[config.mk]
export PLATFORM = asap7
export DESIGN_NAME = sw_debounce8
export DESIGN_NICKNAME = d
export VERILOG_FILES = /design/src/rtl/sw_debounce_pkg.sv /design/src/rtl/sw_debounce8_debounce_bit.sv /design/src/rtl/sw_debounce8.sv
export SDC_FILE = /design/constraint.sdc
export NUM_CORES = 1
export LEC_CHECK = 0
export BUFFER_PORTS_ARGS = -buffer_cell BUFx4_ASAP7_75t_R
export CORE_MARGIN = 1
export CORE_UTILIZATION = 49
export CORNER = WC
export CTS_BUF_LIST = BUFx4_ASAP7_75t_R BUFx8_ASAP7_75t_R
export DETAILED_ROUTE_END_ITERATION = 16
export PLACE_DENSITY = 0.77
export SYNTH_ARGS = -nofsm -noshare
export SYNTH_HDL_FRONTEND = slang
export SYNTH_SLANG_ARGS = --single-unit
export TNS_END_PERCENT = 30
[constraint.sdc]
# times in ps, capacitances in fF
create_clock -name clk -period 530 [get_ports clk]
set_input_delay 26.5 -clock clk [delete_from_list [all_inputs] [get_ports clk]]
set_output_delay 26.5 -clock clk [all_outputs]
set_load 0.5 [all_outputs]
[src/rtl/sw_debounce_pkg.sv]
// Shared constants for the sw_debounce8 switch/button conditioning block.
// The SW_DEBOUNCE_BYPASS_EN macro is consumed by debounce_bit, not here.
package sw_debounce_pkg;

  localparam int TICK_DIV_DEF     = 50000;
  localparam int STABLE_TICKS_DEF = 4;
  localparam int SW_WIDTH         = 8;

  // Counter must hold 0..STABLE_TICKS; never narrower than one bit.
  function automatic int cnt_width(input int stable_ticks);
    return (stable_ticks < 1) ? 1 : $clog2(stable_ticks + 1);
  endfunction

endpackage

[src/rtl/sw_debounce8_debounce_bit.sv]
// One debounce channel: debounced level plus a 1-cycle update strobe.
// With SW_DEBOUNCE_BYPASS_EN defined the channel just registers its input.
module debounce_bit
  import sw_debounce_pkg::*;
#(
  parameter int STABLE_TICKS = STABLE_TICKS_DEF
) (
  input  logic clk,
  input  logic rst_n,
  input  logic tick,
  input  logic din,
  output logic dout,
  output logic upd
);

  logic db_q, db_d;
  logic upd_q, upd_d;

`ifdef SW_DEBOUNCE_BYPASS_EN
  logic unused_tick;
  assign unused_tick = tick;

  always_comb begin
    db_d  = din;
    upd_d = (db_d != db_q);
  end

  always_ff @(posedge clk) begin
    if (!rst_n) begin
      db_q  <= 1'b0;
      upd_q <= 1'b0;
    end else begin
      db_q  <= db_d;
      upd_q <= upd_d;
    end
  end
`else
  localparam int CW = cnt_width(STABLE_TICKS);

  logic [CW-1:0] cnt_q, cnt_d;

  // Any cycle of agreement restarts the count, tick or not.
  always_comb begin
    db_d  = db_q;
    cnt_d = cnt_q;
    if (din == db_q) begin
      cnt_d = '0;
    end else if (tick && (cnt_q == CW'(STABLE_TICKS - 1))) begin
      db_d  = din;
      cnt_d = '0;
    end else if (tick) begin
      cnt_d = cnt_q + 1'b1;
    end
    upd_d = (db_d != db_q);
  end

  always_ff @(posedge clk) begin
    if (!rst_n) begin
      db_q  <= 1'b0;
      cnt_q <= '0;
      upd_q <= 1'b0;
    end else begin
      db_q  <= db_d;
      cnt_q <= cnt_d;
      upd_q <= upd_d;
    end
  end
`endif

  assign dout = db_q;
  assign upd  = upd_q;

endmodule

[src/rtl/sw_debounce8.sv]
// Synchronises and debounces 8 slide switches plus an enable push-button.
// Define SW_DEBOUNCE_BYPASS_EN to drop the prescaler and debounce counters.
module sw_debounce8
  import sw_debounce_pkg::*;
#(
  parameter int TICK_DIV     = TICK_DIV_DEF,
  parameter int STABLE_TICKS = STABLE_TICKS_DEF
) (
  input  logic                clk,
  input  logic                rst_n,
  input  logic [SW_WIDTH-1:0] sw_raw,
  input  logic                btn_raw,
  output logic [SW_WIDTH-1:0] sw_db,
  output logic                en_out,
  output logic                changed
);

  localparam int NCH = SW_WIDTH + 1;

  logic [NCH-1:0] sync1_q, sync1_d;
  logic [NCH-1:0] sync2_q, sync2_d;
  logic [NCH-1:0] db;
  logic [NCH-1:0] upd;
  logic           tick;
  logic           btn_dly_q, btn_dly_d;
  logic           en_q, en_d;
  logic           changed_q, changed_d;

  // Button rides in the top channel so all nine share one chain.
  always_comb begin
    sync1_d = {btn_raw, sw_raw};
    sync2_d = sync1_q;
  end

  always_ff @(posedge clk) begin
    if (!rst_n) begin
      sync1_q <= '0;
      sync2_q <= '0;
    end else begin
      sync1_q <= sync1_d;
      sync2_q <= sync2_d;
    end
  end

`ifdef SW_DEBOUNCE_BYPASS_EN
  assign tick = 1'b0;
`else
  localparam int PW = (TICK_DIV < 2) ? 1 : $clog2(TICK_DIV);

  logic [PW-1:0] pre_q, pre_d;

  always_comb begin
    tick  = (pre_q == PW'(TICK_DIV - 1));
    pre_d = tick ? '0 : pre_q + 1'b1;
  end

  always_ff @(posedge clk) begin
    if (!rst_n) pre_q <= '0;
    else        pre_q <= pre_d;
  end
`endif

  for (genvar i = 0; i < NCH; i++) begin : g_ch
    debounce_bit #(.STABLE_TICKS(STABLE_TICKS)) u_db (
      .clk  (clk),
      .rst_n(rst_n),
      .tick (tick),
      .din  (sync2_q[i]),
      .dout (db[i]),
      .upd  (upd[i])
    );
  end

  logic unused_btn_upd;
  assign unused_btn_upd = upd[SW_WIDTH];

  // Only the press edge toggles; the release and a long hold do nothing.
  always_comb begin
    btn_dly_d = db[SW_WIDTH];
    en_d      = en_q ^ (db[SW_WIDTH] & ~btn_dly_q);
    changed_d = |upd[SW_WIDTH-1:0];
  end

  always_ff @(posedge clk) begin
    if (!rst_n) begin
      btn_dly_q <= 1'b0;
      en_q      <= 1'b0;
      changed_q <= 1'b0;
    end else begin
      btn_dly_q <= btn_dly_d;
      en_q      <= en_d;
      changed_q <= changed_d;
    end
  end

  assign sw_db   = db[SW_WIDTH-1:0];
  assign en_out  = en_q;
  assign changed = changed_q;

endmodule

==> summary.txt, run 1 <==
status - finished clean
Seq pwr share - 60.6%
Final WS setup - 84.7 ps
worst slew pin tran - 143 ps
total grt overflow - 0
Layout area overhead - 10.3%
largest net degree at the start of global routing - 44
Final nets - 416
switching portion of total power - 23.6%
first-pass GRT wire length - 1.48 mm
final setup fails - 0
pre-CTS setup slack - 91.0 ps
DP HPWL - 616 microns
Seq/Total Area, Yosys - 44.0%
combinational power share - 4.6%
routed vias/inst - 7.06
RSZ-0062 raised after global routing - false
worst vdd ir - 1.62 mV
clock skew - 6.77 ps
CTS buffer count - 9
Post-Route WL - 895 microns
Post-Route Setup TNS - 0 ps
Initial Util - 50.2%
Setup crit end kind - register
YS warnings - 1
H-tree depth - 3
WP data required - 618 ps
Antenna Nets Post-Route - 0
minimum clock period - 445 ps
Mapped Nets - 388
root buffer cell - BUFx4
Antenna Cells - 0
Port Buffers - 20
synthesized flop and latch total - 81
Cell Pwr Density - 4050 nW/um^2
Die X - 12.5 microns
fraction of the cycle the final worst path needs - 84.0%
WP data arrival - 533 ps
First-pass DRT Iterations - 4
clk buf depth - 2
DRC viols - 0
Die Y - 12.5 microns
leakage power - 0.675 uW
fill count - 511
routed via count - 3431
I/O pin count - 21
Int Power - 182 uW
CTS tree - done
clock network power share - 34.9%
synth unique cells - 29
Syn Area/Cell - 0.142 sq um
final-report max-slew violation count - 0
cell count after synthesis - 377
Starting DRT DRC Count - 74
Final Hold Fails - 0
Mapped Area - 53.7 sq um
wire per inst - 1.84 microns
MaxCap Viol Count - 0
GP Congestion - 0.540
share of layout cells above drive strength 1 - 27.8%
Worst Hold Class - input port to register
Sink Count - 81
Setup crit start kind - register
worst-skew pair later-pin latency - 94 ps
Worst Setup Path Type - register to register
Slew HR - 55.2%
Sw Pwr - 56.6 uW
maximum fanout along the worst path - 12
maximum clock rate - 2.25 GHz
placeable core area - 107 sq um
row cnt - 38
gr usage total - 7.52%
die area - 155 sq um
Reg clk slew, reported paths - 41 ps
vias in the first global route - 3287
## stage by stage
step	hold WS [ps]	area (sq um)	cells	utilization, %	power, uW
3_3_place_gp	71.8	56.1	452	52.4	160
5_1_grt	13.2	59.2	486	55.3	245
4_1_cts	13.6	59.2	486	55.3	241
6_report	14.6	59.2	486	55.3	239
3_5_place_dp	72.3	56.1	452	52.4	160
2_1_floorplan	36.1	53.7	377	-	158
## layout make-up
cell class	count	area, sq um	area share (%)
Inverter	34	1.49	2.51
Sequential cell	81	23.6	39.9
Clock buffer	10	1.09	1.85
Timing Repair Buffer	45	3.86	6.53
Tap cell	76	2.22	3.74
Clock inverter	6	0.700	1.18
Multi-Input combinational cell	234	26.2	44.3
## path summary, 6_finish.rpt
check | slack [ps] | start | endpoint | cells after the start
min reg2reg | 67 | sync1_q[1] | sync2_q[1] | 1
max | 85 | pre_q[0] | pre_q[14] | 4
min | 15 | rst_n | g_ch[2].u_db.cnt_q[0] | 2
max reg2reg | 85 | pre_q[0] | pre_q[14] | 4
## kinds of logic after synthesis
family / after synthesis / synth area share [%]
compound gates: 45 / 13.9
flops: 81 / 44.0
buf+inv: 62 / 7.15
xor+xnor: 13 / 3.89
simple gates: 176 / 31.1
## routing by layer
| layer | routed length (microns) | up-vias | track usage [%] |
|---|---|---|---|
| M1 | - | 1378 | - |
| M2 | 363 | 1873 | 17.0 |
| M3 | 439 | 151 | 14.9 |
| M4 | 63 | 29 | 1.70 |
| M5 | 29 | 0 | 3.14 |
| M6 | 0 | 0 | 0 |
| M7 | 0 | - | 0 |
## cell usage in the layout, fill, tap and decap left out, types with 9 or more instances in the layout
cell	synthesis	layout
NAND2x1	24	24
BUFx2	21	25
BUFx4	0	29
DFFHQNx1	81	81
AOI211x1	10	10
OR4x1	27	27
XOR2x2	10	10
NOR2x1	32	32
AND2x2	22	22
AND3x1	29	29
AND5x1	12	12
AND4x1	13	13
AO31x2	9	9
INVx1	34	34
## cell usage after synthesis (all sizes together)
library cell	instances	area, sq um
BUF	28	2.35
OR3	8	0.700
DFFHQN	81	23.6
AOI221	8	1.63
OR2	2	0.204
XNOR2	3	0.481
AND5	12	1.40
OAI21	7	0.816
OR5	2	0.248
OA211	2	0.233
AND4	13	1.33
AO21	8	0.700
XOR2	10	1.60
NOR2	32	2.80
NAND2	24	2.10
OR4	30	3.11
INV	34	1.49
AO31	9	2.10
AND2	22	1.92
NOR3	2	0.321
AOI211	10	1.75
OA31	1	0.219
AND3	29	2.54
## flip-flops by register name, summed over array words and instances, names as in the netlist
signal and flops:
btn_dly_q 1, changed 1, en_out 1, g_ch.u_db.cnt_q 27
g_ch.u_db.dout 9, g_ch.u_db.upd 8, pre_q 16, sync1_q 9
sync2_q 9
## power groups by stage
stage	logic (uW)	registers, uW	clock network [uW]
final	11.0	145	83.5
after global placement	9.19	151	0
after floorplan	7.82	151	0
after global routing	11.5	145	88.8
after CTS	11.0	145	84.8
after detailed placement	9.25	151	0
## timing repair
item                       CTS  global route
hold endpoints to repair     9             0
setup buffers                0             0
resized for setup            0             0
hold buffers                18             0
setup endpoints to repair    0             0
## worst max-delay path, cell delays in order (launching register included)
cell and delay [ps]:
DFFHQNx1 120, OR4x1 84, OR4x2 97, OA31x2 68, OA211x2 70
(Power assumes the default switching activity.)
==> inputs of run 2 (changes only) <==
Clock period 530 ps to 440 ps, I/O delays scaled along.
==> run 2 against run 1 <==
Clock skew rose by 0.42 ps. First-iteration DRC count rose by 2.7%. Worst hold slack improved by 2.3 ps. Clock power rose by 28%. Wire length fell by 3.1%. Worst setup slack got worse by 67 ps.
==> summary.txt, run 2 (synthesis gave the netlist of run 1 again) <==
clk buf depth - 2
first-pass GRT wire length - 1.44 mm
MaxCap Viol Count - 0
WP data required - 529 ps
Slew HR - 58.9%
First-pass DRT Iterations - 4
Initial Util - 50.2%
critical path depth - 4
share of layout cells above drive strength 1 - 29.5%
Pwr Total - 296 uW
Top Family by Delay on Critical Path - simple AND/OR/NAND/NOR gates
Post-Route WL - 867 microns
post-cts gate resize count - 0
maximum clock rate - 2.37 GHz
wire per inst - 1.75 microns
RSZ-0062 raised after global routing - false
Cell Pwr Density - 4930 nW/um^2
Reg with most FFs - g_ch.u_db.cnt_q
fill count - 508
post-CTS setup buffer count - 0
Post-Route Setup TNS - 0 ps
hold depth - 4
slowest stage cell on the critical path - DFFHQNx1
routed via count - 3430
worst-skew pair later-pin latency - 94 ps
Worst Hold Class - input port to register
Layout area overhead - 11.8%
Final nets - 426
CTS buffer count - 9
Worst Setup Path Type - register to register
Setup crit start kind - register
gr usage total - 7.25%
max reg flops - 27
Final Hold Fails - 0
vias in the first global route - 3243
worst slew pin tran - 131 ps
die area - 155 sq um
cts hold-fix bufs - 19
Die X - 12.5 microns
minimum clock period - 422 ps
worst reg2reg path depth - 4
CTS tree - done
CP max stage delay - 104 ps
Sink Count - 81
commonest non-fill, non-tap cell in the layout - DFFHQNx1
Reg clk slew, reported paths - 39 ps
crit path cell chain - OR4x1, OR4x2, OA31x2, OA211x2
maximum fanout along the worst path - 12
placeable core area - 107 sq um
Setup crit end kind - register
Antenna Nets Post-Route - 0
H-tree depth - 3
routed vias/inst - 6.92
WP data arrival - 511 ps
worst vdd ir - 2.37 mV
leakage power - 0.701 uW
I/O pin count - 21
status - finished clean
most frequent cells in the layout - DFFHQNx1, INVx1, NOR2x1
total grt overflow - 0
DRC viols - 0
final setup fails - 0
fraction of the cycle the final worst path needs - 96.0%
Die Y - 12.5 microns
DP HPWL - 613 microns
worst path bufs/invs - 0
Starting DRT DRC Count - 76
final-report max-slew violation count - 0
Final Cell Area - 60.0 sq um
clock skew - 7.19 ps
row cnt - 38
Post-DP Area - 56.9 sq um
Antenna Cells - 0
Port Buffers - 20
root buffer cell - BUFx4
largest net degree at the start of global routing - 26
GP Congestion - 0.555
Largest regs - g_ch.u_db.cnt_q: 27 flops, pre_q: 16 flops
==> run 2: changes by cell type in the layout (fill, tap and decap cells not counted), sizes merged <==
cell / previous run / this run
BUF: 55 / 66
CKINVDC: 1 / 0
==> run 2: final cells by class <==
type	instances	area (sq um)	share of cell area, %
Clock inverter	5	0.467	0.778
Multi-Input combinational cell	234	26.2	43.7
Timing Repair Buffer	55	4.72	7.88
Tap cell	76	2.22	3.69
Clock buffer	11	1.27	2.11
Inverter	34	1.49	2.48
Sequential cell	81	23.6	39.4
==> run 2: report_power, final <==
| group | leakage (uW) | total [uW] | switching, uW | internal [uW] |
|---|---|---|---|---|
| registers | 0.209 | 174 | 1.43 | 172 |
| logic | 0.464 | 14.4 | 6.30 | 7.62 |
| clock network | 0.0292 | 107 | 61.2 | 46.0 |
| total | 0.701 | 296 | 68.9 | 226 |
==> run 2: metrics by stage <==
stage          util [%]  hold slack [ps]  std cells  worst slack [ps]
4_1_cts            56.1             14.0        496              22.1
6_report           56.1             16.8        496              17.7
2_1_floorplan         -             31.6        377             0.754
3_5_place_dp       53.2             69.9        461              29.6
5_1_grt            56.1             11.3        496              8.74
3_3_place_gp       53.2             69.7        461              35.3
==> run 2: tightest hold or removal path: cells and delay by family <==
kind	cells	cell delay, ps
buffers and inverters	3	87
and+or+nand+nor	1	27
==> run 2: path summary, 6_finish.rpt <==
path	start	end	slack (ps)
hold reg to reg	sync1_q[6]	sync2_q[6]	67
hold / removal	sw_raw[1]	sync1_q[1]	17
setup reg to reg	pre_q[3]	pre_q[14]	18
setup / recovery	pre_q[3]	pre_q[14]	18
==> run 2: per-layer routing <==
metal / wire, microns / GRT usage (%)
M4: 56 / 1.94
M7: 0 / 0
M6: 0 / 0
M5: 27 / 2.82
M2: 359 / 16.7
M3: 423 / 14.1
==> inputs of run 3 (changes only) <==
Clock period 440 ps to 455 ps, I/O delays scaled along.
==> run 3 against run 2 <==
Sequential power shrank 3%. Worst setup slack improved by 8.2 ps. Clock power is 17% lower. First-iteration DRC count is 36% lower. Fmax down 1.6%. Sequential cell count is the same. Non-clock buffer count down 3. Power down 8.3%. Register-to-register slack better by 8 ps. Critical path type unchanged. Critical endpoint unchanged.
==> summary.txt, run 3 (synthesis gave the netlist of run 1 again) <==
most frequent cells in the layout - DFFHQNx1, INVx1, NOR2x1
Largest regs - g_ch.u_db.cnt_q: 27 flops, pre_q: 16 flops
root buffer cell - BUFx4
clock skew - 6.04 ps
clk buf depth - 2
worst vdd ir - 1.97 mV
M4 wire length - 82 microns
Worst R2R Start - pre_q[2]
WP data required - 541 ps
top sig layer - M5
status - finished clean
GP Congestion - 0.551
final-report max-slew violation count - 0
crit path cell chain - OR4x1, OR4x2, OA31x2, OA211x2
DRC viols - 0
Post-Route WL - 888 microns
share of layout cells above drive strength 1 - 28.5%
RSZ-0062 raised after global routing - false
Worst Hold Class - input port to register
Sink Count - 81
CP max stage delay - 109 ps
total grt overflow - 0
Setup crit start - pre_q[2]
commonest non-fill, non-tap cell in the layout - DFFHQNx1
worst-skew pair later-pin latency - 92 ps
Pwr Total - 271 uW
Starting DRT DRC Count - 49
gr usage total - 7.36%
First-pass DRT Iterations - 4
sequential cell area - 23.6 sq um
wire per inst - 1.81 microns
die area - 155 sq um
minimum clock period - 429 ps
Hold WS - 7.74 ps
Antenna Cells - 0
Die Y - 12.5 microns
final setup fails - 0
Seq pwr share - 62.3%
slowest stage cell on the critical path - DFFHQNx1
combinational power share - 5.0%
Antenna Nets Post-Route - 0
fill count - 508
Cell Pwr Density - 4570 nW/um^2
maximum clock rate - 2.33 GHz
Int Power - 210 uW
leakage power - 0.688 uW
Sw Pwr - 60.0 uW
Final nets - 423
routed via count - 3416
CTS buffer count - 9
routed vias/inst - 6.97
WP data arrival - 515 ps
first-pass GRT wire length - 1.44 mm
worst slew pin tran - 141 ps
Hold Path Origin - rst_n
Slew HR - 56.0%
dpl cells - 459
CTS tree - done
switching portion of total power - 22.2%
placeable core area - 107 sq um
Worst Setup Path Type - register to register
row cnt - 38
M2 Wirelength - 355 microns
multi-input logic area - 26.2 sq um
fraction of the cycle the final worst path needs - 94.3%
Initial Util - 50.2%
Die X - 12.5 microns
vias in the first global route - 3210
Reg clk slew, reported paths - 36 ps
Final Hold Fails - 0
M3 WL - 426 microns
Setup crit end kind - register
fin cells - 490
Reg with most FFs - g_ch.u_db.cnt_q
max reg flops - 27
Setup crit start kind - register
maximum fanout along the worst path - 12
DP HPWL - 606 microns
largest net degree at the start of global routing - 35
clock network power share - 32.7%
Layout area overhead - 10.6%
Port Buffers - 20
H-tree depth - 3
Post-Route Setup TNS - 0 ps
I/O pin count - 21
post-CTS setup buffer count - 0
MaxCap Viol Count - 0
==> run 3: changes by cell type in the layout (fill, tap and decap cells not counted) <==
cell,delta
INVx6,-2
INVx4,-1
INVx2,+1
INVx3,-1
INVx5,+1
BUFx2,-1
BUFx3,-2
BUFx8,-1
==> run 3: repair_timing <==
action | in CTS | in global routing
resized for setup | 0 | 0
endpoints found under the hold margin | 9 | 0
hold buffers | 18 | 0
==> run 3: layout make-up <==
class                   instances  area share (%)
clock buffers                  10            1.84
inverters                      34            2.51
repair buffers                 52            7.54
clock inverters                 3           0.393
multi-input cells             234            44.2
well taps                      76            3.74
flip-flops and latches         81            39.8
==> run 3: stage by stage <==
stage | cell area (sq um) | setup WS [ps] | utilization (%)
finish | 59.3 | 25.9 | 55.5
global route | 59.3 | 18.6 | 55.5
CTS | 59.3 | 29.7 | 55.5
detailed placement | 56.7 | 37.1 | 53.0
global placement | 56.7 | 38.9 | 53.0
floorplan | 53.7 | 15.8 | -
==> run 3: critical path, delay by kind of cell (launching register included) <==
| family | cells | cell delay [ps] |
|---|---|---|
| and+or+nand+nor | 2 | 176 |
| AOI/OAI and AO/OA | 2 | 138 |
| DFF | 1 | 109 |
==> run 3: power by group through the flow <==
stage | logic (uW) | clock network, uW | registers [uW]
after floorplan | 9.04 | 0 | 175
final | 13.6 | 88.5 | 169
after detailed placement | 11.6 | 0 | 175
after CTS | 13.6 | 89.7 | 169
after global placement | 11.5 | 0 | 175
after global routing | 14.3 | 94.9 | 169
==> run 3: path summary, 6_finish.rpt <==
kind,endpoint,slack [ps],depth (start not counted)
max reg2reg,pre_q[14],26,4
min reg2reg,sync2_q[6],69,1
min,g_ch[0].u_db.cnt_q[0],8,2
max,pre_q[14],26,4
==> run 3: per-layer routing <==
metal / GRT usage (%) / vias up
M1: - / 1389
M2: 16.7 / 1823
M3: 14.5 / 180
M4: 2.09 / 24
M5: 2.71 / 0
M6: 0 / 0
M7: 0 / -
